This design was run with a modified .lib file in place of the original IHP SG13G2 PDK's. Gate delays, capacitances and power were changed (see the excerpt below), so these are not the results of the original IHP SG13G2. The PDK's .lef, .gds and wire RC files are unchanged.

### src/rtl/flash_reader_pkg.sv
// flash_pkg: shared widths, FSM states and SPI flash command bytes
package flash_pkg;
  localparam int ADR_W = 24;
  localparam int DAT_W = 32;
  localparam logic [7:0] CMD_READ      = 8'h03;
  localparam logic [7:0] CMD_FAST_READ = 8'h0B;
  localparam logic [7:0] CMD_RDSR      = 8'h05;
  localparam logic [7:0] CMD_WREN      = 8'h06;
  typedef enum logic [1:0] {IDLE, REQ, GAP, BACKOFF} state_t;
endpackage

### src/rtl/flash_reader_if.sv
// flash_reader_if: single-word bus between the reader (master) and the SPI flash slave
interface flash_reader_if;
  import flash_pkg::*;
  logic [ADR_W-1:0] adr_o;
  logic [DAT_W-1:0] dat_o;
  logic             we_o;
  logic             stb_o;
  logic [DAT_W-1:0] dat_i;
  logic             ack_i;
  logic             rty_i;
  modport master (output adr_o, dat_o, we_o, stb_o, input dat_i, ack_i, rty_i);
  modport slave  (input adr_o, dat_o, we_o, stb_o, output dat_i, ack_i, rty_i);
endinterface

### src/rtl/flash_reader_sync_fifo.sv
// sync_fifo: first-word-fall-through FIFO, power-of-two depth
module sync_fifo #(
  parameter int WIDTH = 32,
  parameter int DEPTH = 4
) (
  input  logic                     clk,
  input  logic                     rst,
  input  logic                     push,
  input  logic                     pop,
  input  logic [WIDTH-1:0]         din,
  output logic [WIDTH-1:0]         dout,
  output logic                     full,
  output logic                     empty,
  output logic [$clog2(DEPTH):0]   level
);
  localparam int AW = $clog2(DEPTH);
  logic [WIDTH-1:0] mem [DEPTH];
  logic [AW-1:0] wp, rp;
  logic [AW:0] cnt;
  logic do_push, do_pop;
  assign full    = cnt == (AW+1)'(DEPTH);
  assign empty   = cnt == '0;
  assign level   = cnt;
  assign dout    = mem[rp];
  assign do_push = push && !full;
  assign do_pop  = pop && !empty;
  always_ff @(posedge clk)
    if (do_push) mem[wp] <= din;
  always_ff @(posedge clk) begin
    if (rst) begin
      wp  <= '0;
      rp  <= '0;
      cnt <= '0;
    end else begin
      wp  <= do_push ? wp + 1'b1 : wp;
      rp  <= do_pop ? rp + 1'b1 : rp;
      cnt <= cnt + (AW+1)'(do_push) - (AW+1)'(do_pop);
    end
  end
endmodule

### src/rtl/flash_reader.sv
// flash_reader: turns "read N words from A" into retried single-word bus reads feeding a stream FIFO
module flash_reader
  import flash_pkg::*;
#(
  parameter int FIFO_DEPTH = 4,
  parameter int RETRY_GAP  = 16,
  parameter int MAX_RETRY  = 255
) (
  input  logic                          clk_i,
  input  logic                          rst_i,
  input  logic                          start_i,
  input  logic [ADR_W-1:0]              base_adr_i,
  input  logic [15:0]                   words_i,
  output logic                          busy_o,
  output logic                          done_o,
  output logic                          err_o,
  flash_reader_if.master                bus,
  output logic [DAT_W-1:0]              data_o,
  output logic                          valid_o,
  input  logic                          ready_i,
  output logic [$clog2(FIFO_DEPTH):0]   level_o
);
  localparam logic [15:0] GAP_LD = 16'(RETRY_GAP - 1);
  localparam logic [15:0] MAX_R  = 16'(MAX_RETRY);
  state_t state;
  logic [ADR_W-1:0] adr;
  logic [15:0] cnt, rty_cnt, tmr;
  logic stb, full, empty;
  assign bus.adr_o = adr;
  assign bus.stb_o = stb;
  assign bus.dat_o = '0;
  assign bus.we_o  = 1'b0;
  assign busy_o    = state != IDLE;
  assign valid_o   = !empty;
  sync_fifo #(.WIDTH(DAT_W), .DEPTH(FIFO_DEPTH)) u_fifo (
    .clk(clk_i), .rst(rst_i), .push(stb && bus.ack_i), .pop(valid_o && ready_i),
    .din(bus.dat_i), .dout(data_o), .full(full), .empty(empty), .level(level_o)
  );
  // stb only rises with room in the FIFO, so at most one word is ever in flight
  always_ff @(posedge clk_i) begin
    if (rst_i) begin
      state   <= IDLE;
      adr     <= '0;
      cnt     <= '0;
      rty_cnt <= '0;
      tmr     <= '0;
      stb     <= 1'b0;
      done_o  <= 1'b0;
      err_o   <= 1'b0;
    end else begin
      done_o <= 1'b0;
      case (state)
        IDLE: if (start_i) begin
          err_o   <= 1'b0;
          rty_cnt <= '0;
          adr     <= base_adr_i;
          cnt     <= words_i;
          if (words_i == '0) done_o <= 1'b1;
          else begin
            state <= REQ;
            stb   <= !full;
          end
        end
        REQ: if (!stb) stb <= !full;
        else if (bus.ack_i) begin
          stb     <= 1'b0;
          adr     <= adr + 24'd4;
          cnt     <= cnt - 16'd1;
          rty_cnt <= '0;
          state   <= cnt == 16'd1 ? IDLE : GAP;
          done_o  <= cnt == 16'd1;
        end else if (bus.rty_i) begin
          stb     <= 1'b0;
          rty_cnt <= rty_cnt + 16'd1;
          tmr     <= GAP_LD;
          if (MAX_RETRY != 0 && rty_cnt + 16'd1 == MAX_R) begin
            state <= IDLE;
            err_o <= 1'b1;
          end else state <= BACKOFF;
        end
        GAP: begin
          state <= REQ;
          stb   <= !full;
        end
        BACKOFF: if (tmr == '0) begin
          state <= REQ;
          stb   <= !full;
        end else tmr <= tmr - 16'd1;
        default: state <= IDLE;
      endcase
    end
  end
endmodule

### src/flat_wrapper.sv
// flat-port wrapper written by rule: the top's interface ports become plain ports
module flash_reader_flat import flash_pkg::*;
#(
  parameter int FIFO_DEPTH = 4,
  parameter int RETRY_GAP  = 16,
  parameter int MAX_RETRY  = 255
)
  (clk_i, rst_i, start_i, base_adr_i, words_i, busy_o, done_o, err_o, data_o, valid_o, ready_i, level_o, bus_adr_o, bus_dat_o, bus_we_o, bus_stb_o, bus_dat_i, bus_ack_i, bus_rty_i);
  flash_reader_if bus_i ();
  input  logic clk_i;
  input  logic rst_i;
  input  logic start_i;
  input  logic [ADR_W-1:0] base_adr_i;
  input  logic [15:0] words_i;
  output logic busy_o;
  output logic done_o;
  output logic err_o;
  output logic [DAT_W-1:0] data_o;
  output logic valid_o;
  input  logic ready_i;
  output logic [$clog2(FIFO_DEPTH):0] level_o;
  output wire logic [$bits(bus_i.adr_o)-1:0] bus_adr_o;
  output wire logic [$bits(bus_i.dat_o)-1:0] bus_dat_o;
  output wire logic [$bits(bus_i.we_o)-1:0] bus_we_o;
  output wire logic [$bits(bus_i.stb_o)-1:0] bus_stb_o;
  input wire logic [$bits(bus_i.dat_i)-1:0] bus_dat_i;
  input wire logic [$bits(bus_i.ack_i)-1:0] bus_ack_i;
  input wire logic [$bits(bus_i.rty_i)-1:0] bus_rty_i;
  assign bus_adr_o = bus_i.adr_o;
  assign bus_dat_o = bus_i.dat_o;
  assign bus_we_o = bus_i.we_o;
  assign bus_stb_o = bus_i.stb_o;
  assign bus_i.dat_i = bus_dat_i;
  assign bus_i.ack_i = bus_ack_i;
  assign bus_i.rty_i = bus_rty_i;
  flash_reader #(.FIFO_DEPTH(FIFO_DEPTH), .RETRY_GAP(RETRY_GAP), .MAX_RETRY(MAX_RETRY)) u_core (.clk_i(clk_i), .rst_i(rst_i), .start_i(start_i), .base_adr_i(base_adr_i), .words_i(words_i), .busy_o(busy_o), .done_o(done_o), .err_o(err_o), .bus(bus_i), .data_o(data_o), .valid_o(valid_o), .ready_i(ready_i), .level_o(level_o));
endmodule
### config.mk
export PLATFORM = ihp-sg13g2
export DESIGN_NAME = flash_reader_flat
export DESIGN_NICKNAME = d
export VERILOG_FILES = /design/src/rtl/flash_reader_pkg.sv /design/src/rtl/flash_reader_if.sv /design/src/rtl/flash_reader_sync_fifo.sv /design/src/rtl/flash_reader.sv /design/src/flat_wrapper.sv
export SDC_FILE = /design/constraint.sdc
export NUM_CORES = 1
export LEC_CHECK = 0
export BUFFER_PORTS_ARGS = -buffer_cell sg13g2_buf_2
export CAP_MARGIN = 20
export CORE_ASPECT_RATIO = 0.75
export CORE_MARGIN = 20
export CORE_UTILIZATION = 44
export DETAILED_ROUTE_END_ITERATION = 7
export GPL_ROUTABILITY_DRIVEN = 0
export LIB_FILES = /design/modified/sg13g2_stdcell_typ_1p20V_25C.lib
export PLACE_DENSITY_LB_ADDON = 0.12
export REMOVE_ABC_BUFFERS = 1
export SLEW_MARGIN = 20
export SYNTH_ARGS = -nofsm -noshare
export SYNTH_HDL_FRONTEND = slang
export SYNTH_SLANG_ARGS = --single-unit
export TNS_END_PERCENT = 50
### constraint.sdc
create_clock -name clk_i -period 3 [get_ports clk_i]
set_input_delay 0.15 -clock clk_i [delete_from_list [all_inputs] [get_ports clk_i]]
set_output_delay 0.15 -clock clk_i [all_outputs]
set_load 0.01 [all_outputs]
### ihp-sg13g2_excerpts/config.mk
# Excerpt of ihp-sg13g2/config.mk
# A value set with ?= is a default, which the design's own settings replace.
export DONT_USE_CELLS += \
sg13g2_lgcp_1 \
sg13g2_sighold \
sg13g2_slgcp_1 \
sg13g2_dfrbp_2
export IO_PLACER_V ?= Metal2
export IO_PLACER_H ?= Metal3
export MIN_ROUTING_LAYER    ?= Metal2
export MAX_ROUTING_LAYER    ?= Metal5
### ihp-sg13g2_excerpts/tech.lef
# Excerpt of ihp-sg13g2/lef/sg13g2_tech.lef
LAYER Metal2
  TYPE ROUTING ;
  DIRECTION VERTICAL ;
  PITCH 0.48 ;
  WIDTH 0.20 ;
END Metal2
LAYER Metal3
  TYPE ROUTING ;
  DIRECTION HORIZONTAL ;
  PITCH 0.42 ;
  WIDTH 0.20 ;
END Metal3
LAYER Metal4
  TYPE ROUTING ;
  DIRECTION VERTICAL ;
  PITCH 0.48 ;
  WIDTH 0.20 ;
END Metal4
LAYER Metal5
  TYPE ROUTING ;
  DIRECTION HORIZONTAL ;
  PITCH 0.42 ;
  WIDTH 0.20 ;
END Metal5
# Excerpt of ihp-sg13g2/lef/sg13g2_stdcell.lef
SITE CoreSite
  CLASS CORE ;
  SIZE 0.48 BY 3.78 ;
END CoreSite
### ihp-sg13g2_excerpts/setRC.tcl
# Excerpt of ihp-sg13g2/setRC.tcl
# Resistance in kohm and capacitance in pF, per um of wire. Final timing uses extracted values instead.
set_layer_rc -layer Metal2 -resistance 2.53519E-03 -capacitance 1.69121E-04
set_layer_rc -layer Metal3 -resistance 1.54329E-03 -capacitance 1.82832E-04
set_layer_rc -layer Metal4 -resistance 6.31424E-04 -capacitance 1.66454E-04
set_layer_rc -layer Metal5 -resistance 6.84051E-04 -capacitance 8.57431E-05
set_wire_rc -signal -resistance 2.07259E-03 -capacitance 1.73072E-04
set_wire_rc -clock -resistance 2.48603E-03 -capacitance 1.44812E-04
### ihp-sg13g2_excerpts/modified/cells.lib
/* modified .lib (not the original values) */
/* Excerpt of the modified library that the flow read. It holds, for a selection of cell families,
   the type with the most instances after synthesis (run 1). Some cells of the worst setup path
   after layout (run 1) are included. Delay tables are given for some arcs of that path, cut to the
   rows and columns near its slews and loads. Where several tables fit an arc's edges, the slowest
   sets its delay; tables that set no delay on this path are left out. The other tables are samples,
   cut to their first index points. Everything else is left out. */
/* /design/modified/sg13g2_stdcell_typ_1p20V_25C.lib (modified) */
library (sg13g2_stdcell_typ_1p20V_25C) {
  delay_model : table_lookup;
  capacitive_load_unit (1,pf);
  leakage_power_unit : "1pW";
  time_unit : "1ns";
  voltage_unit : "1V";
  nom_voltage : 1.2;
  power_lut_template (POWER_7x7ds1) {
    variable_1 : input_transition_time;
    variable_2 : total_output_net_capacitance;
  }
  lu_table_template (TIMING_DELAY_7x7ds1) {
    variable_1 : input_net_transition;
    variable_2 : total_output_net_capacitance;
  }
  power_lut_template (passive_POWER_7x1ds1) {
    variable_1 : input_transition_time;
  }
  cell (sg13g2_a21oi_1) {
    area : 9.072;
    cell_leakage_power : 105.319;
    pin (Y) {
      direction : "output";
      function : "!((A1*A2)+B1)";
      max_capacitance : 0.3;
      timing () {
        related_pin : "A1";
        timing_sense : negative_unate;
        timing_type : combinational;
        cell_rise (TIMING_DELAY_7x7ds1) {
          index_1 ("0.0186, 0.0966");
          index_2 ("0.001, 0.0234, 0.039");
          values ( \
            "0.0548849, 0.209083, 0.314421", \
            "0.0849979, 0.24706, 0.352894" \
          );
        }
      }
    }
    pin (A1) {
      direction : "input";
      capacitance : 0.00409893;
    }
    pin (A2) {
      direction : "input";
      capacitance : 0.00414731;
    }
    pin (B1) {
      direction : "input";
      capacitance : 0.00391447;
    }
  }
  cell (sg13g2_and2_1) {
    area : 9.072;
    cell_leakage_power : 90.8226;
    pin (X) {
      direction : "output";
      function : "(A*B)";
      max_capacitance : 0.3;
      timing () {
        related_pin : "A";
        timing_sense : positive_unate;
        timing_type : combinational;
        cell_rise (TIMING_DELAY_7x7ds1) {
          index_1 ("0.0186, 0.0966");
          index_2 ("0.001, 0.0234");
          values ( \
            "0.0994462, 0.202623", \
            "0.147731, 0.252368" \
          );
        }
      }
    }
    pin (A) {
      direction : "input";
      capacitance : 0.00249171;
    }
    pin (B) {
      direction : "input";
      capacitance : 0.0024854;
    }
  }
  cell (sg13g2_buf_1) {
    area : 7.2576;
    cell_leakage_power : 84.9441;
    pin (X) {
      direction : "output";
      function : "A";
      max_capacitance : 0.3;
      timing () {
        related_pin : "A";
        timing_sense : positive_unate;
        timing_type : combinational;
        cell_rise (TIMING_DELAY_7x7ds1) {
          index_1 ("0.0186, 0.0966, 0.174");
          index_2 ("0.001, 0.0234, 0.039");
          values ( \
            "0.0626231, 0.145297, 0.200203", \
            "0.104548, 0.188027, 0.243023", \
            "0.130773, 0.215182, 0.270072" \
          );
        }
      }
      internal_power () {
        related_pin : "A";
        rise_power (POWER_7x7ds1) {
          index_1 ("0.0186, 0.0966");
          index_2 ("0.001, 0.0234, 0.039");
          values ( \
            "0.0101717, 0.0109015, 0.0108827", \
            "0.00968863, 0.0102868, 0.0104235" \
          );
        }
      }
    }
    pin (A) {
      direction : "input";
      capacitance : 0.00244446;
    }
  }
  cell (sg13g2_dfrbpq_1) {
    area : 48.9888;
    cell_leakage_power : 469.675;
    pin (Q) {
      direction : "output";
      function : "IQ";
      max_capacitance : 0.3;
      timing () {
        related_pin : "CLK";
        timing_sense : non_unate;
        timing_type : rising_edge;
        cell_fall (TIMING_DELAY_7x7ds1) {
          index_1 ("0.0186, 0.0966");
          index_2 ("0.001, 0.0234, 0.039");
          values ( \
            "0.169714, 0.23003, 0.268104", \
            "0.211083, 0.271538, 0.309763" \
          );
        }
      }
    }
    pin (CLK) {
      direction : "input";
      capacitance : 0.00282507;
      internal_power () {
        rise_power (passive_POWER_7x1ds1) {
          index_1 ("0.0186, 0.0966, 0.174");
          values ( \
            "0.0152446, 0.0147115, 0.0147479" \
          );
        }
      }
    }
    pin (D) {
      direction : "input";
      capacitance : 0.00144801;
    }
    pin (RESET_B) {
      direction : "input";
      capacitance : 0.00518839;
    }
    ff (IQ,IQN) {
      clear : "RESET_B'";
      clocked_on : "CLK";
      next_state : "D";
    }
  }
  cell (sg13g2_inv_1) {
    area : 5.4432;
    cell_leakage_power : 35.9118;
    pin (Y) {
      direction : "output";
      function : "!(A)";
      max_capacitance : 0.3;
      timing () {
        related_pin : "A";
        timing_sense : negative_unate;
        timing_type : combinational;
        cell_rise (TIMING_DELAY_7x7ds1) {
          index_1 ("0.0186, 0.0966");
          index_2 ("0.001, 0.0234, 0.039");
          values ( \
            "0.0341374, 0.140929, 0.212707", \
            "0.0661234, 0.211449, 0.286088" \
          );
        }
      }
    }
    pin (A) {
      direction : "input";
      capacitance : 0.00392841;
    }
  }
  cell (sg13g2_mux2_1) {
    area : 18.144;
    cell_leakage_power : 128.096;
    pin (X) {
      direction : "output";
      function : "(!S*A0)+(S*A1)";
      max_capacitance : 0.3;
      timing () {
        related_pin : "A0";
        timing_sense : positive_unate;
        timing_type : combinational;
        cell_rise (TIMING_DELAY_7x7ds1) {
          index_1 ("0.0186, 0.0966");
          index_2 ("0.001, 0.0234");
          values ( \
            "0.101869, 0.192928", \
            "0.147661, 0.239148" \
          );
        }
      }
      internal_power () {
        related_pin : "S";
        rise_power (POWER_7x7ds1) {
          index_1 ("0.0186, 0.0966");
          index_2 ("0.001, 0.0234");
          values ( \
            "0.0112552, 0.0117271", \
            "0.0111419, 0.0115899" \
          );
        }
      }
    }
    pin (A0) {
      direction : "input";
      capacitance : 0.00333666;
    }
    pin (A1) {
      direction : "input";
      capacitance : 0.00346153;
    }
    pin (S) {
      direction : "input";
      capacitance : 0.00606037;
    }
  }
  cell (sg13g2_nand2_1) {
    area : 7.2576;
    cell_leakage_power : 67.4338;
    pin (Y) {
      direction : "output";
      function : "!(A*B)";
      max_capacitance : 0.3;
      timing () {
        related_pin : "A";
        timing_sense : negative_unate;
        timing_type : combinational;
        cell_fall (TIMING_DELAY_7x7ds1) {
          index_1 ("0.3294, 0.6408");
          index_2 ("0.001, 0.0234, 0.039");
          values ( \
            "0.172501, 0.532311, 0.69985", \
            "0.224053, 0.703231, 0.917" \
          );
        }
      }
    }
    pin (A) {
      direction : "input";
      capacitance : 0.00285707;
    }
    pin (B) {
      direction : "input";
      capacitance : 0.00294834;
    }
  }
  cell (sg13g2_nand4_1) {
    area : 10.8864;
    pin (Y) {
      direction : "output";
      function : "!(A*B*C*D)";
      max_capacitance : 0.3;
      timing () {
        related_pin : "A";
        timing_sense : negative_unate;
        timing_type : combinational;
        cell_fall (TIMING_DELAY_7x7ds1) {
          index_1 ("0.6408, 1.263");
          index_2 ("0.001, 0.0234, 0.039");
          values ( \
            "0.345044, 0.948818, 1.25807", \
            "0.461492, 1.2381, 1.62137" \
          );
        }
      }
    }
    pin (A) {
      direction : "input";
      capacitance : 0.00284232;
    }
    pin (B) {
      direction : "input";
      capacitance : 0.00298024;
    }
    pin (C) {
      direction : "input";
      capacitance : 0.00299878;
    }
    pin (D) {
      direction : "input";
      capacitance : 0.00296935;
    }
  }
  cell (sg13g2_nor2_1) {
    area : 7.2576;
    cell_leakage_power : 53.071;
    pin (Y) {
      direction : "output";
      function : "!(A+B)";
      max_capacitance : 0.3;
    }
    pin (A) {
      direction : "input";
      capacitance : 0.00422655;
    }
    pin (B) {
      direction : "input";
      capacitance : 0.00405749;
    }
  }
  cell (sg13g2_nor4_1) {
    area : 10.8864;
    pin (Y) {
      direction : "output";
      function : "!(A+B+C+D)";
      max_capacitance : 0.3;
      timing () {
        related_pin : "A";
        timing_sense : negative_unate;
        timing_type : combinational;
        cell_rise (TIMING_DELAY_7x7ds1) {
          index_1 ("0.0186, 0.0966, 0.174, 0.3294");
          index_2 ("0.001, 0.0234, 0.039");
          values ( \
            "0.21436, 0.707814, 1.04704", \
            "0.261148, 0.756045, 1.09613", \
            "0.292322, 0.791767, 1.13253", \
            "0.334887, 0.854992, 1.19684" \
          );
        }
      }
    }
    pin (A) {
      direction : "input";
      capacitance : 0.00415158;
    }
    pin (B) {
      direction : "input";
      capacitance : 0.00417417;
    }
    pin (C) {
      direction : "input";
      capacitance : 0.00413154;
    }
    pin (D) {
      direction : "input";
      capacitance : 0.0039373;
    }
  }
  cell (sg13g2_o21ai_1) {
    area : 9.072;
    cell_leakage_power : 89.9144;
    pin (Y) {
      direction : "output";
      function : "!((A1+A2)*B1)";
      max_capacitance : 0.3;
      timing () {
        related_pin : "A2";
        timing_sense : negative_unate;
        timing_type : combinational;
        cell_rise (TIMING_DELAY_7x7ds1) {
          index_1 ("0.174, 0.3294, 0.6408, 1.263");
          index_2 ("0.001, 0.0234");
          values ( \
            "0.226853, 0.599402", \
            "0.289101, 0.734618", \
            "0.380974, 0.950505", \
            "0.514201, 1.2599" \
          );
        }
      }
      timing () {
        related_pin : "B1";
        timing_sense : negative_unate;
        timing_type : combinational;
        when : "(!A1 * A2)";
        cell_rise (TIMING_DELAY_7x7ds1) {
          index_1 ("0.174, 0.3294");
          index_2 ("0.001, 0.0234");
          values ( \
            "0.130651, 0.38341", \
            "0.167737, 0.504894" \
          );
        }
      }
    }
    pin (A1) {
      direction : "input";
      capacitance : 0.00360756;
    }
    pin (A2) {
      direction : "input";
      capacitance : 0.00357444;
    }
    pin (B1) {
      direction : "input";
      capacitance : 0.0034343;
    }
  }
  cell (sg13g2_or3_1) {
    area : 12.7008;
    cell_leakage_power : 117.046;
    pin (X) {
      direction : "output";
      function : "(A+B+C)";
      max_capacitance : 0.3;
      timing () {
        related_pin : "A";
        timing_sense : positive_unate;
        timing_type : combinational;
        cell_rise (TIMING_DELAY_7x7ds1) {
          index_1 ("0.0186, 0.0966");
          index_2 ("0.001, 0.0234, 0.039");
          values ( \
            "0.131695, 0.269682, 0.35885", \
            "0.215102, 0.353893, 0.44298" \
          );
        }
      }
    }
    pin (A) {
      direction : "input";
      capacitance : 0.00282771;
    }
    pin (B) {
      direction : "input";
      capacitance : 0.00275512;
    }
    pin (C) {
      direction : "input";
      capacitance : 0.00261936;
    }
  }
  cell (sg13g2_tiehi) {
    area : 7.2576;
    cell_leakage_power : 42.9689;
    pin (L_HI) {
      direction : "output";
      function : "1";
    }
  }
  cell (sg13g2_xor2_1) {
    area : 14.5152;
    cell_leakage_power : 97.953;
    pin (X) {
      direction : "output";
      function : "(A^B)";
      max_capacitance : 0.3;
      timing () {
        related_pin : "A";
        timing_sense : non_unate;
        timing_type : combinational;
        cell_rise (TIMING_DELAY_7x7ds1) {
          index_1 ("0.0186, 0.0966");
          index_2 ("0.001, 0.0234");
          values ( \
            "0.0634243, 0.20592", \
            "0.0943268, 0.241668" \
          );
        }
      }
    }
    pin (A) {
      direction : "input";
      capacitance : 0.00608999;
    }
    pin (B) {
      direction : "input";
      capacitance : 0.00544375;
    }
  }
}
(results with the modified .lib)
# Yosys cells after proc, flatten, opt, wreduce, memory -nomap -nowiden
# Memory sizes are Yosys's and may differ from the RTL's. A register that Yosys moved wholly into a read port is not among the register bits.
# Cells that the tools add are included.
# word_totals
regBits	84
mem_bits_rw	128
in_bits	78
out_inout_bits	97
n_memories	1
# op_classes
add_sub_neg	8
eq_ne	16
mux	49
reduce_logical	19
# memory_table
memory	words	width	read_ports	rd_clocked_by_memory_dff	write_ports	line	text
u_core.u_fifo.mem	4	32	1	1	1	flash_reader_sync_fifo.sv:17	logic [WIDTH-1:0] mem [DEPTH];
# ops
cell	count
$mux 16	11
$pmux 16 s2	3
$mux 24	3
$pmux 24 s2	1
$logic_not 16->1	2
$sub 16x1->16 const B	2
$add 24x3->24 const B	1
$mux 2	10
$mux 1	17
$add 16x1->16 const B	1
$eq 16x1->1 const B	1
$eq 16x8->1 const B	1
$ne 2x2->1 const B	6
$reduce_and 5->1	2
$pmux 2 s4	1
$reduce_and 4->1	2
$ne 2x1->1 const B	3
$reduce_and 6->1	1
$reduce_bool 2->1	3
$add 2x1->2 const B	2
$eq 2x2->1 const B	2
$logic_and 1x1->1	4
$pmux 1 s2	2
$pmux 1 s4	1
9 further kinds	10

# Longest topological paths before layout
# Gate-level depths: netlist (run 1).
# depth
ltp_word	7
depth_mapped	8
ltp_nobuf	5

# Modules after synthesis
# A second synthesis (run 1) with hierarchy kept.
# unflattened
hier_cells	1048
hier_area_um2	20521.9
# by_module_without_submodules
module	n_inst	cells_each	area_per_inst_um2
sync_fifo	1	371	11162.2
flash_reader	1	677	9359.7

# Least setup slack after synthesis (run 1)
# OpenSTA, ideal clock, no wires.
# synth_timing
path_type	register to register
start	register u_core.adr[9] (netlist: u_core.bus.adr_o[9])
end	register u_core.adr[23] (netlist: u_core.bus.adr_o[23])
setup_time_ps	169
arrival_ps	2133
setup_slack_ps	698
stages_incl_launch_ff	7
path_cell_list	dfrbpq_1 > buf_8 > nand4_1 > nor3_2 > nand4_1 > mux2_2 > o21ai_1
# synth_via
elab_chain_len	4
# synth_lines
element	line	text
start: declaration	flash_reader.sv:26	logic [ADR_W-1:0] adr;
start signal: assignment	flash_reader.sv:56	adr <= base_adr_i;
start signal: assignment	flash_reader.sv:67	adr <= adr + 24'd4;
$add 24x3->24	flash_reader.sv:67	
$mux 24	flash_reader.sv:65	else if (bus.ack_i) begin
$mux 24	flash_reader.sv:64	REQ: if (!stb) stb <= !full;
$pmux 24 s2	flash_reader.sv:52	case (state)
# Every way passes these cells. The select of a mux whose other input is x is not followed.
# A chain may end at the register's enable or synchronous reset.

# Worst setup path in the final report (run 1)
# layout_timing
start	register u_core.cnt[8]
end	register u_core.cnt[11]
# layout_via
elab_chain_len	4
# layout_lines
element	line	text
start: declaration	flash_reader.sv:27	logic [15:0] cnt, rty_cnt, tmr;
start signal: assignment	flash_reader.sv:57	cnt <= words_i;
start signal: assignment	flash_reader.sv:68	cnt <= cnt - 16'd1;
$sub 16x1->16	flash_reader.sv:68	
$mux 16	flash_reader.sv:65	
$mux 16	flash_reader.sv:64	
$pmux 16 s2	flash_reader.sv:52	
# Every way passes these cells. The select of a mux whose other input is x is not followed.

# Use of the excerpt's cells after synthesis (run 1)
# synth_cell_usage
cell	count	area_um2
dfrbpq_1	214	10483.6
mux2_1	134	2431.3
buf_1	102	740.3
nor2_1	82	595.1
a21oi_1	72	653.2
o21ai_1	65	589.7
nand2_1	56	406.4
nor4_1	24	261.3
nand4_1	19	206.8
inv_1	12	65.3
and2_1	11	99.8
or3_1	9	114.3
xor2_1	2	29.0
tiehi	1	7.3
other types (23)	229	3395.9
all cells	1032	20079.3

# Worst setup path after layout (run 1), arc by arc
# Loads are pin plus wire capacitance. Wire resistance can move a delay away from a plain table lookup.
# layout_path_start
path_type	register to register
launch_clk_at_ns	0.3961
# layout_path_arcs
cell	arc	edge_in_out	wire_delay_in_ns	in_slew_ns	fanout	load_cap_pF	arc_delay_ns	t_out_ns
dfrbpq_1	CLK -> Q	rise -> fall	0.0000	0.0366	6	0.0302	0.2560	0.6522
nor4_1	A -> Y	fall -> rise	0.0004	0.1080	3	0.0182	0.6460	1.2985
nand4_1	A -> Y	rise -> fall	0.0002	0.6653	2	0.0134	0.6883	1.9870
o21ai_1	A2 -> Y	fall -> rise	0.0002	0.5737	1	0.0064	0.4920	2.4792
nand2_1	A -> Y	rise -> fall	0.0001	0.3764	1	0.0043	0.2363	2.7155
o21ai_1	B1 -> Y	fall -> rise	0.0000	0.1889	1	0.0050	0.1808	2.8964
# layout_path_end
arrival_ns	2.8964
required_time_ns	3.2126
setup_slack_ns	0.3162

(results with the modified .lib)
==> impl_metrics.env, run 1 <==
export IMPL_status="finished clean"
export IMPL_synth_area_per_cell_um2=19.5
export IMPL_synth_distinct_cells=37
export IMPL_hold_viol_final=0
export IMPL_synth_simple_gate_area_share_pct=15.2
export IMPL_ys_ff_latch=214
export IMPL_synth_flop_cell="dfrbpq_1"
export IMPL_crit_arrival_ns=2.90
export IMPL_required_ns=3.21
export IMPL_syn_to_final_growth_pct=22.0
export IMPL_grt_pass1_wl_mm=59.9
export IMPL_critPathKind="reg2reg"
export IMPL_grt_max_degree=9
export IMPL_die_w_um=287
export IMPL_drv_fanout=0
export IMPL_io_buffers=141
export IMPL_finalPower_mw=11.0
export IMPL_cts_tree="built"
export IMPL_timing_rr_end="u_core.cnt[11]"
export IMPL_ff2ff_setup_slack_ns=0.32
export IMPL_worst_hold_path_type="in2reg"
export IMPL_slew_violations=0
export IMPL_grt_overflow_total=0
export IMPL_row_count=48
export IMPL_die_h_um=225
export IMPL_n_antenna_cell=0
export IMPL_max_vdd_ir_drop_uv=6050
export IMPL_synthTopCellsByArea="dfrbpq_1 (52%), mux2_1 (12%), mux4_1 (6.1%)"
export IMPL_drive_gt1_share_pct=13.6
export IMPL_drc=0
export IMPL_vias=8325
export IMPL_dpl_hpwl_mm=30.0
export IMPL_ys_seq_area_share_pct=52.2
export IMPL_crit_start="u_core.cnt[8]"
export IMPL_cp_start_kind="flip-flop"
export IMPL_htreeDepth=2
export IMPL_final_cell_mix="dfrbpq_1 (214), tiehi (214), buf_2 (152)"
export IMPL_finalCritPeriodShare_pct=89.5
export IMPL_worstMarginPinSlew_ns=0.909
export IMPL_final_setup_tns_ns=0
export IMPL_synth_comb_area_leader="multiplexers"
export IMPL_crit_path_end_kind="flip-flop"
export IMPL_slew_headroom_pct=63.7
export IMPL_netlist_area_leader_share_pct=52.2
export IMPL_pin_count=175
export IMPL_worstRegToRegCells=5
export IMPL_die_area_um2=64500
export IMPL_wl_mm=38.6
export IMPL_clockBufferDepth=3
export IMPL_final_cells=1446
export IMPL_synthMuxAreaShare_pct=18.4
export IMPL_yosysTopAreaCell="dfrbpq_1"
export IMPL_cp_endpoint="u_core.cnt[11]"
export IMPL_syn_inst=1032
export IMPL_yosysWarnings=1
export IMPL_taps=0
export IMPL_synth_xor_area_share_pct=0.145
export IMPL_min_period_ns=2.68
export IMPL_cts_sinks=214
export IMPL_clockRootBuffer="buf_8"
export IMPL_powerDensity_nw_per_um2=451
export IMPL_r2r_start="u_core.cnt[8]"
export IMPL_grt_pass1_vias=8921
export IMPL_core_area_um2=44700
export IMPL_timing_fmax_ghz=0.373
export IMPL_start_util_pct=44.9
export IMPL_cts_buffers=32
export IMPL_holdWs_ns=0.0316
export IMPL_nets=1524
export IMPL_routedWlPerCell_um=26.7
export IMPL_cap_violations=0
export IMPL_synth_compound_area_share_pct=8.88
export IMPL_clk_latency_ns=0.40
export IMPL_drt_iter0_drc=306
export IMPL_antenna_found_initial=0
export IMPL_final_setup_skew_ns=0.00915
export IMPL_dp_cells=1405
export IMPL_dr_pass1_iters=4
export IMPL_postRouteAntennaNets=0
export IMPL_viasPerCell=5.76
export IMPL_grt_use_total_pct=7.73
export IMPL_p_leak_nw=1050
export IMPL_path_clk_slew_ns=0.04
export IMPL_setup_violations=0
export IMPL_rsz0062_at_grt="no"
export IMPL_critical_path_peak_fanout=6
export IMPL_netlist_area_um2=20100
[cell usage after synthesis, types with 12 or more instances]
cell and n:
a21o_1 18, nor2_1 82, nor3_1 30, nor4_1 24, o21ai_1 65, mux4_1 32
a21oi_1 72, nand3b_1 13, dfrbpq_1 214, mux2_1 134, buf_1 102, nand2_1 56
inv_1 12, a22oi_1 18, nand4_1 19, buf_2 16, nand2b_1 18, nand3_1 29
[flip-flops by register name, summed over array words and instances, names as in the netlist, named ones only]
name,flops
u_core.u_fifo.wp,2
u_core.done_o,1
u_core.err_o,1
u_core.tmr,16
u_core.bus.stb_o,1
u_core.state,2
u_core.u_fifo.mem,128
u_core.u_fifo.rp,2
u_core.u_fifo.level,3
u_core.rty_cnt,16
u_core.cnt,16
u_core.bus.adr_o,24
[power by group]
| part | internal (mW) | total [mW] | switching (mW) |
|---|---|---|---|
| sequential | 6.14 | 6.33 | 0.186 |
| clock | 2.62 | 3.46 | 0.839 |
| combinational | 0.773 | 1.26 | 0.489 |
| total | 9.53 | 11.0 | 1.51 |
[worst min path at each step]
stage | from | to | slack [ns] | cells after the start
floorplan | rst_i | u_core.bus.adr_o[0] | 0.21 | 1
global placement | u_core.u_fifo.mem[3][18] | u_core.u_fifo.mem[3][18] | 0.37 | 1
detailed placement | u_core.u_fifo.mem[1][7] | u_core.u_fifo.mem[1][7] | 0.37 | 1
CTS | bus_dat_i[15] | u_core.u_fifo.mem[3][15] | 0.002 | 2
global route | bus_dat_i[17] | u_core.u_fifo.mem[2][17] | 0.002 | 2
finish | bus_dat_i[24] | u_core.u_fifo.mem[2][24] | 0.03 | 2
[final cells by class]
class                      instances  area [µm²]
fill                            2413       20200
sequential                       214       10500
multi-input combinational        682        8560
timing repair buffer             257        2200
tie                              247        1790
clock buffer                      33        1390
inverter                          12        65.3
clock inverter                     1        7.26
[stage by stage]
| stage | cell area [µm²] | utilization (%) | setup slack [ns] |
|---|---|---|---|
| 2_1_floorplan | 20900 | - | -1.20 |
| 6_report | 24500 | 54.8 | 0.316 |
| 4_1_cts | 24500 | 54.7 | 0.374 |
| 3_3_place_gp | 23000 | 51.5 | 0.424 |
| 5_1_grt | 24500 | 54.8 | 0.0749 |
| 3_5_place_dp | 23000 | 51.5 | 0.389 |
[logic make-up (layout without fill, tap and decap cells)]
| logic type | Yosys count | after routing |
|---|---|---|
| compound gates | 181 | 181 |
| xor+xnor | 2 | 2 |
| buf+inv | 134 | 303 |
| flops | 214 | 214 |
| mux | 168 | 168 |
| other cells | 2 | 247 |
| simple gates | 331 | 331 |
[worst max-delay path: stages (launching register included)]
cell,delay (ns)
dfrbpq_1,0.26
nor4_1,0.65
nand4_1,0.69
o21ai_1,0.49
nand2_1,0.24
o21ai_1,0.18
[routing by layer]
layer	track usage (%)	routed length (µm)
Metal5	0	27
Metal4	0.00663	338
Metal3	13.9	18700
Metal2	17.3	19500
[timing repair]
item,CTS,global route
endpoints found under the hold margin,4,3
hold buffers,4,3
setup buffers,0,0
resized for setup,0,0
(Power assumes the default switching activity.)
==> run 2, diff against run 1 <==
CORE_MARGIN = 25   (was 20)
(results with the modified .lib)
==> run 2 against run 1 <==
Compared with the run above:
- global-route usage shrank 0.47 points
- worst setup slack better by 0.018 ns
- clock power hardly changed
- clock-buffer cell count unchanged
- register-to-register slack improved by 0.02 ns
- maximum frequency rose by 0.67%
==> impl_metrics.env, run 2 (synthesis gave the netlist of run 1 again) <==
export IMPL_status="finished clean"
export IMPL_p_leak_nw=1030
export IMPL_cap_violations=0
export IMPL_fin_util_pct=55.5
export IMPL_cts_tree="built"
export IMPL_slew_violations=0
export IMPL_wl_mm=39.4
export IMPL_grt_pass1_vias=9001
export IMPL_drive_gt1_share_pct=13.7
export IMPL_die_area_um2=69700
export IMPL_cts_resized=0
export IMPL_drv_fanout=0
export IMPL_die_h_um=235
export IMPL_taps=0
export IMPL_final_setup_skew_ns=0.0163
export IMPL_clockRootBuffer="buf_8"
export IMPL_setup_violations=0
export IMPL_multiInputGateArea_um2=8560
export IMPL_cts_buffers=32
export IMPL_fillers=2423
export IMPL_finalCritPeriodShare_pct=88.9
export IMPL_worstRegToRegCells=7
export IMPL_row_count=48
export IMPL_dp_cells=1398
export IMPL_wl_metal2_mm=20.3
export IMPL_nets=1533
export IMPL_design_area_um2=24700
export IMPL_clk_latency_ns=0.41
export IMPL_core_area_um2=44600
export IMPL_cp_start_kind="flip-flop"
export IMPL_pin_count=175
export IMPL_clockBufferDepth=3
export IMPL_slew_headroom_pct=68.8
export IMPL_hold_path_depth=2
export IMPL_largest_register="u_core.u_fifo.mem"
export IMPL_hold_viol_final=0
export IMPL_critical_path_peak_fanout=8
export IMPL_viasPerCell=5.78
export IMPL_postRouteAntennaNets=0
export IMPL_io_buffers=141
export IMPL_crit_arrival_ns=2.89
export IMPL_required_ns=3.22
export IMPL_powerDensity_nw_per_um2=448
export IMPL_min_period_ns=2.67
export IMPL_final_cell_mix="dfrbpq_1 (214), tiehi (214), buf_2 (154)"
export IMPL_wl_metal4_um=459
export IMPL_grt_overflow_total=0
export IMPL_max_vdd_ir_drop_uv=4730
export IMPL_htreeDepth=2
export IMPL_crit_path_end_kind="flip-flop"
export IMPL_die_w_um=297
export IMPL_critPathKind="reg2reg"
export IMPL_grt_pass1_wl_mm=60.8
export IMPL_vias=8404
export IMPL_ff_latch_area_um2=10500
export IMPL_holdWs_ns=0.0359
export IMPL_largest_reg_flops=128
export IMPL_worstMarginPinSlew_ns=0.784
export IMPL_worst_hold_path_type="in2reg"
export IMPL_crit_start="u_core.state[1]"
export IMPL_n_antenna_cell=0
export IMPL_cts_sinks=214
export IMPL_grt_use_total_pct=7.26
export IMPL_finalPower_mw=11.1
export IMPL_dr_pass1_iters=5
export IMPL_final_cells=1455
export IMPL_routedWlPerCell_um=27.1
export IMPL_timing_fmax_ghz=0.375
export IMPL_metal3_length_mm=18.7
export IMPL_rsz0062_at_grt="no"
export IMPL_timing_rr_end="u_core.rty_cnt[10]"
export IMPL_syn_to_final_growth_pct=23.1
export IMPL_path_clk_slew_ns=0.03
export IMPL_grt_max_degree=9
export IMPL_drc=0
export IMPL_ff2ff_setup_slack_ns=0.33
export IMPL_start_util_pct=45.0
export IMPL_whs_endpoint="u_core.u_fifo.mem[1][12]"
export IMPL_drt_iter0_drc=370
export IMPL_dpl_instance_area_um2=23000
export IMPL_antenna_found_initial=0
export IMPL_r2r_start="u_core.state[1]"
export IMPL_dpl_hpwl_mm=30.7
export IMPL_hp_start="bus_dat_i[12]"
==> run 2: metrics by stage <==
| step | setup WS (ns) | setup TNS (ns) |
|---|---|---|
| 3_3_place_gp | 0.498 | 0 |
| 4_1_cts | 0.387 | 0 |
| 3_5_place_dp | 0.424 | 0 |
| 2_1_floorplan | -1.20 | -130.50 |
| 6_report | 0.334 | 0 |
| 5_1_grt | 0.0963 | 0 |
==> run 2: metal layers <==
metal | GRT usage (%) | up-vias | part of all wire (%)
Metal1 | - | 4497 | -
Metal2 | 16.9 | 3818 | 51
Metal3 | 12.6 | 89 | 47
Metal4 | 0.0310 | 0 | 1.2
Metal5 | 0 | - | 0
==> run 2: repair_timing <==
item	in CTS	in global routing
hold endpoints to repair	16	20
setup buffers	0	0
hold buffers	11	12
==> run 2: how the worst max path moves through the flow <==
stage / to
4_1_cts: u_core.rty_cnt[11]
2_1_floorplan: u_core.u_fifo.mem[2][0]
3_5_place_dp: u_core.tmr[14]
6_report: u_core.rty_cnt[10]
5_1_grt: u_core.rty_cnt[13]
3_3_place_gp: u_core.u_fifo.mem[3][29]
==> run 2: where the power goes <==
| part | switching, mW | internal (mW) |
|---|---|---|
| registers | 0.186 | 6.14 |
| clock network | 0.840 | 2.62 |
| logic | 0.495 | 0.790 |
| total | 1.52 | 9.55 |
==> run 2: area by class of cell <==
class                   instances  area share (%)
repair buffers                266            9.81
inverters                      12           0.264
flip-flops and latches        214            42.4
clock inverters                 1          0.0294
clock buffers                  33            5.61
multi-input cells             682            34.6
tie cells                     247            7.25
==> run 2: critical path, cell delays in order (launching register included) <==
cell and delay (ns):
dfrbpq_1 0.27, buf_1 0.20, nor2b_1 0.31, nand4_1 0.35, buf_1 0.26, nor4_1 0.53, nand2_1 0.30, o21ai_1 0.26
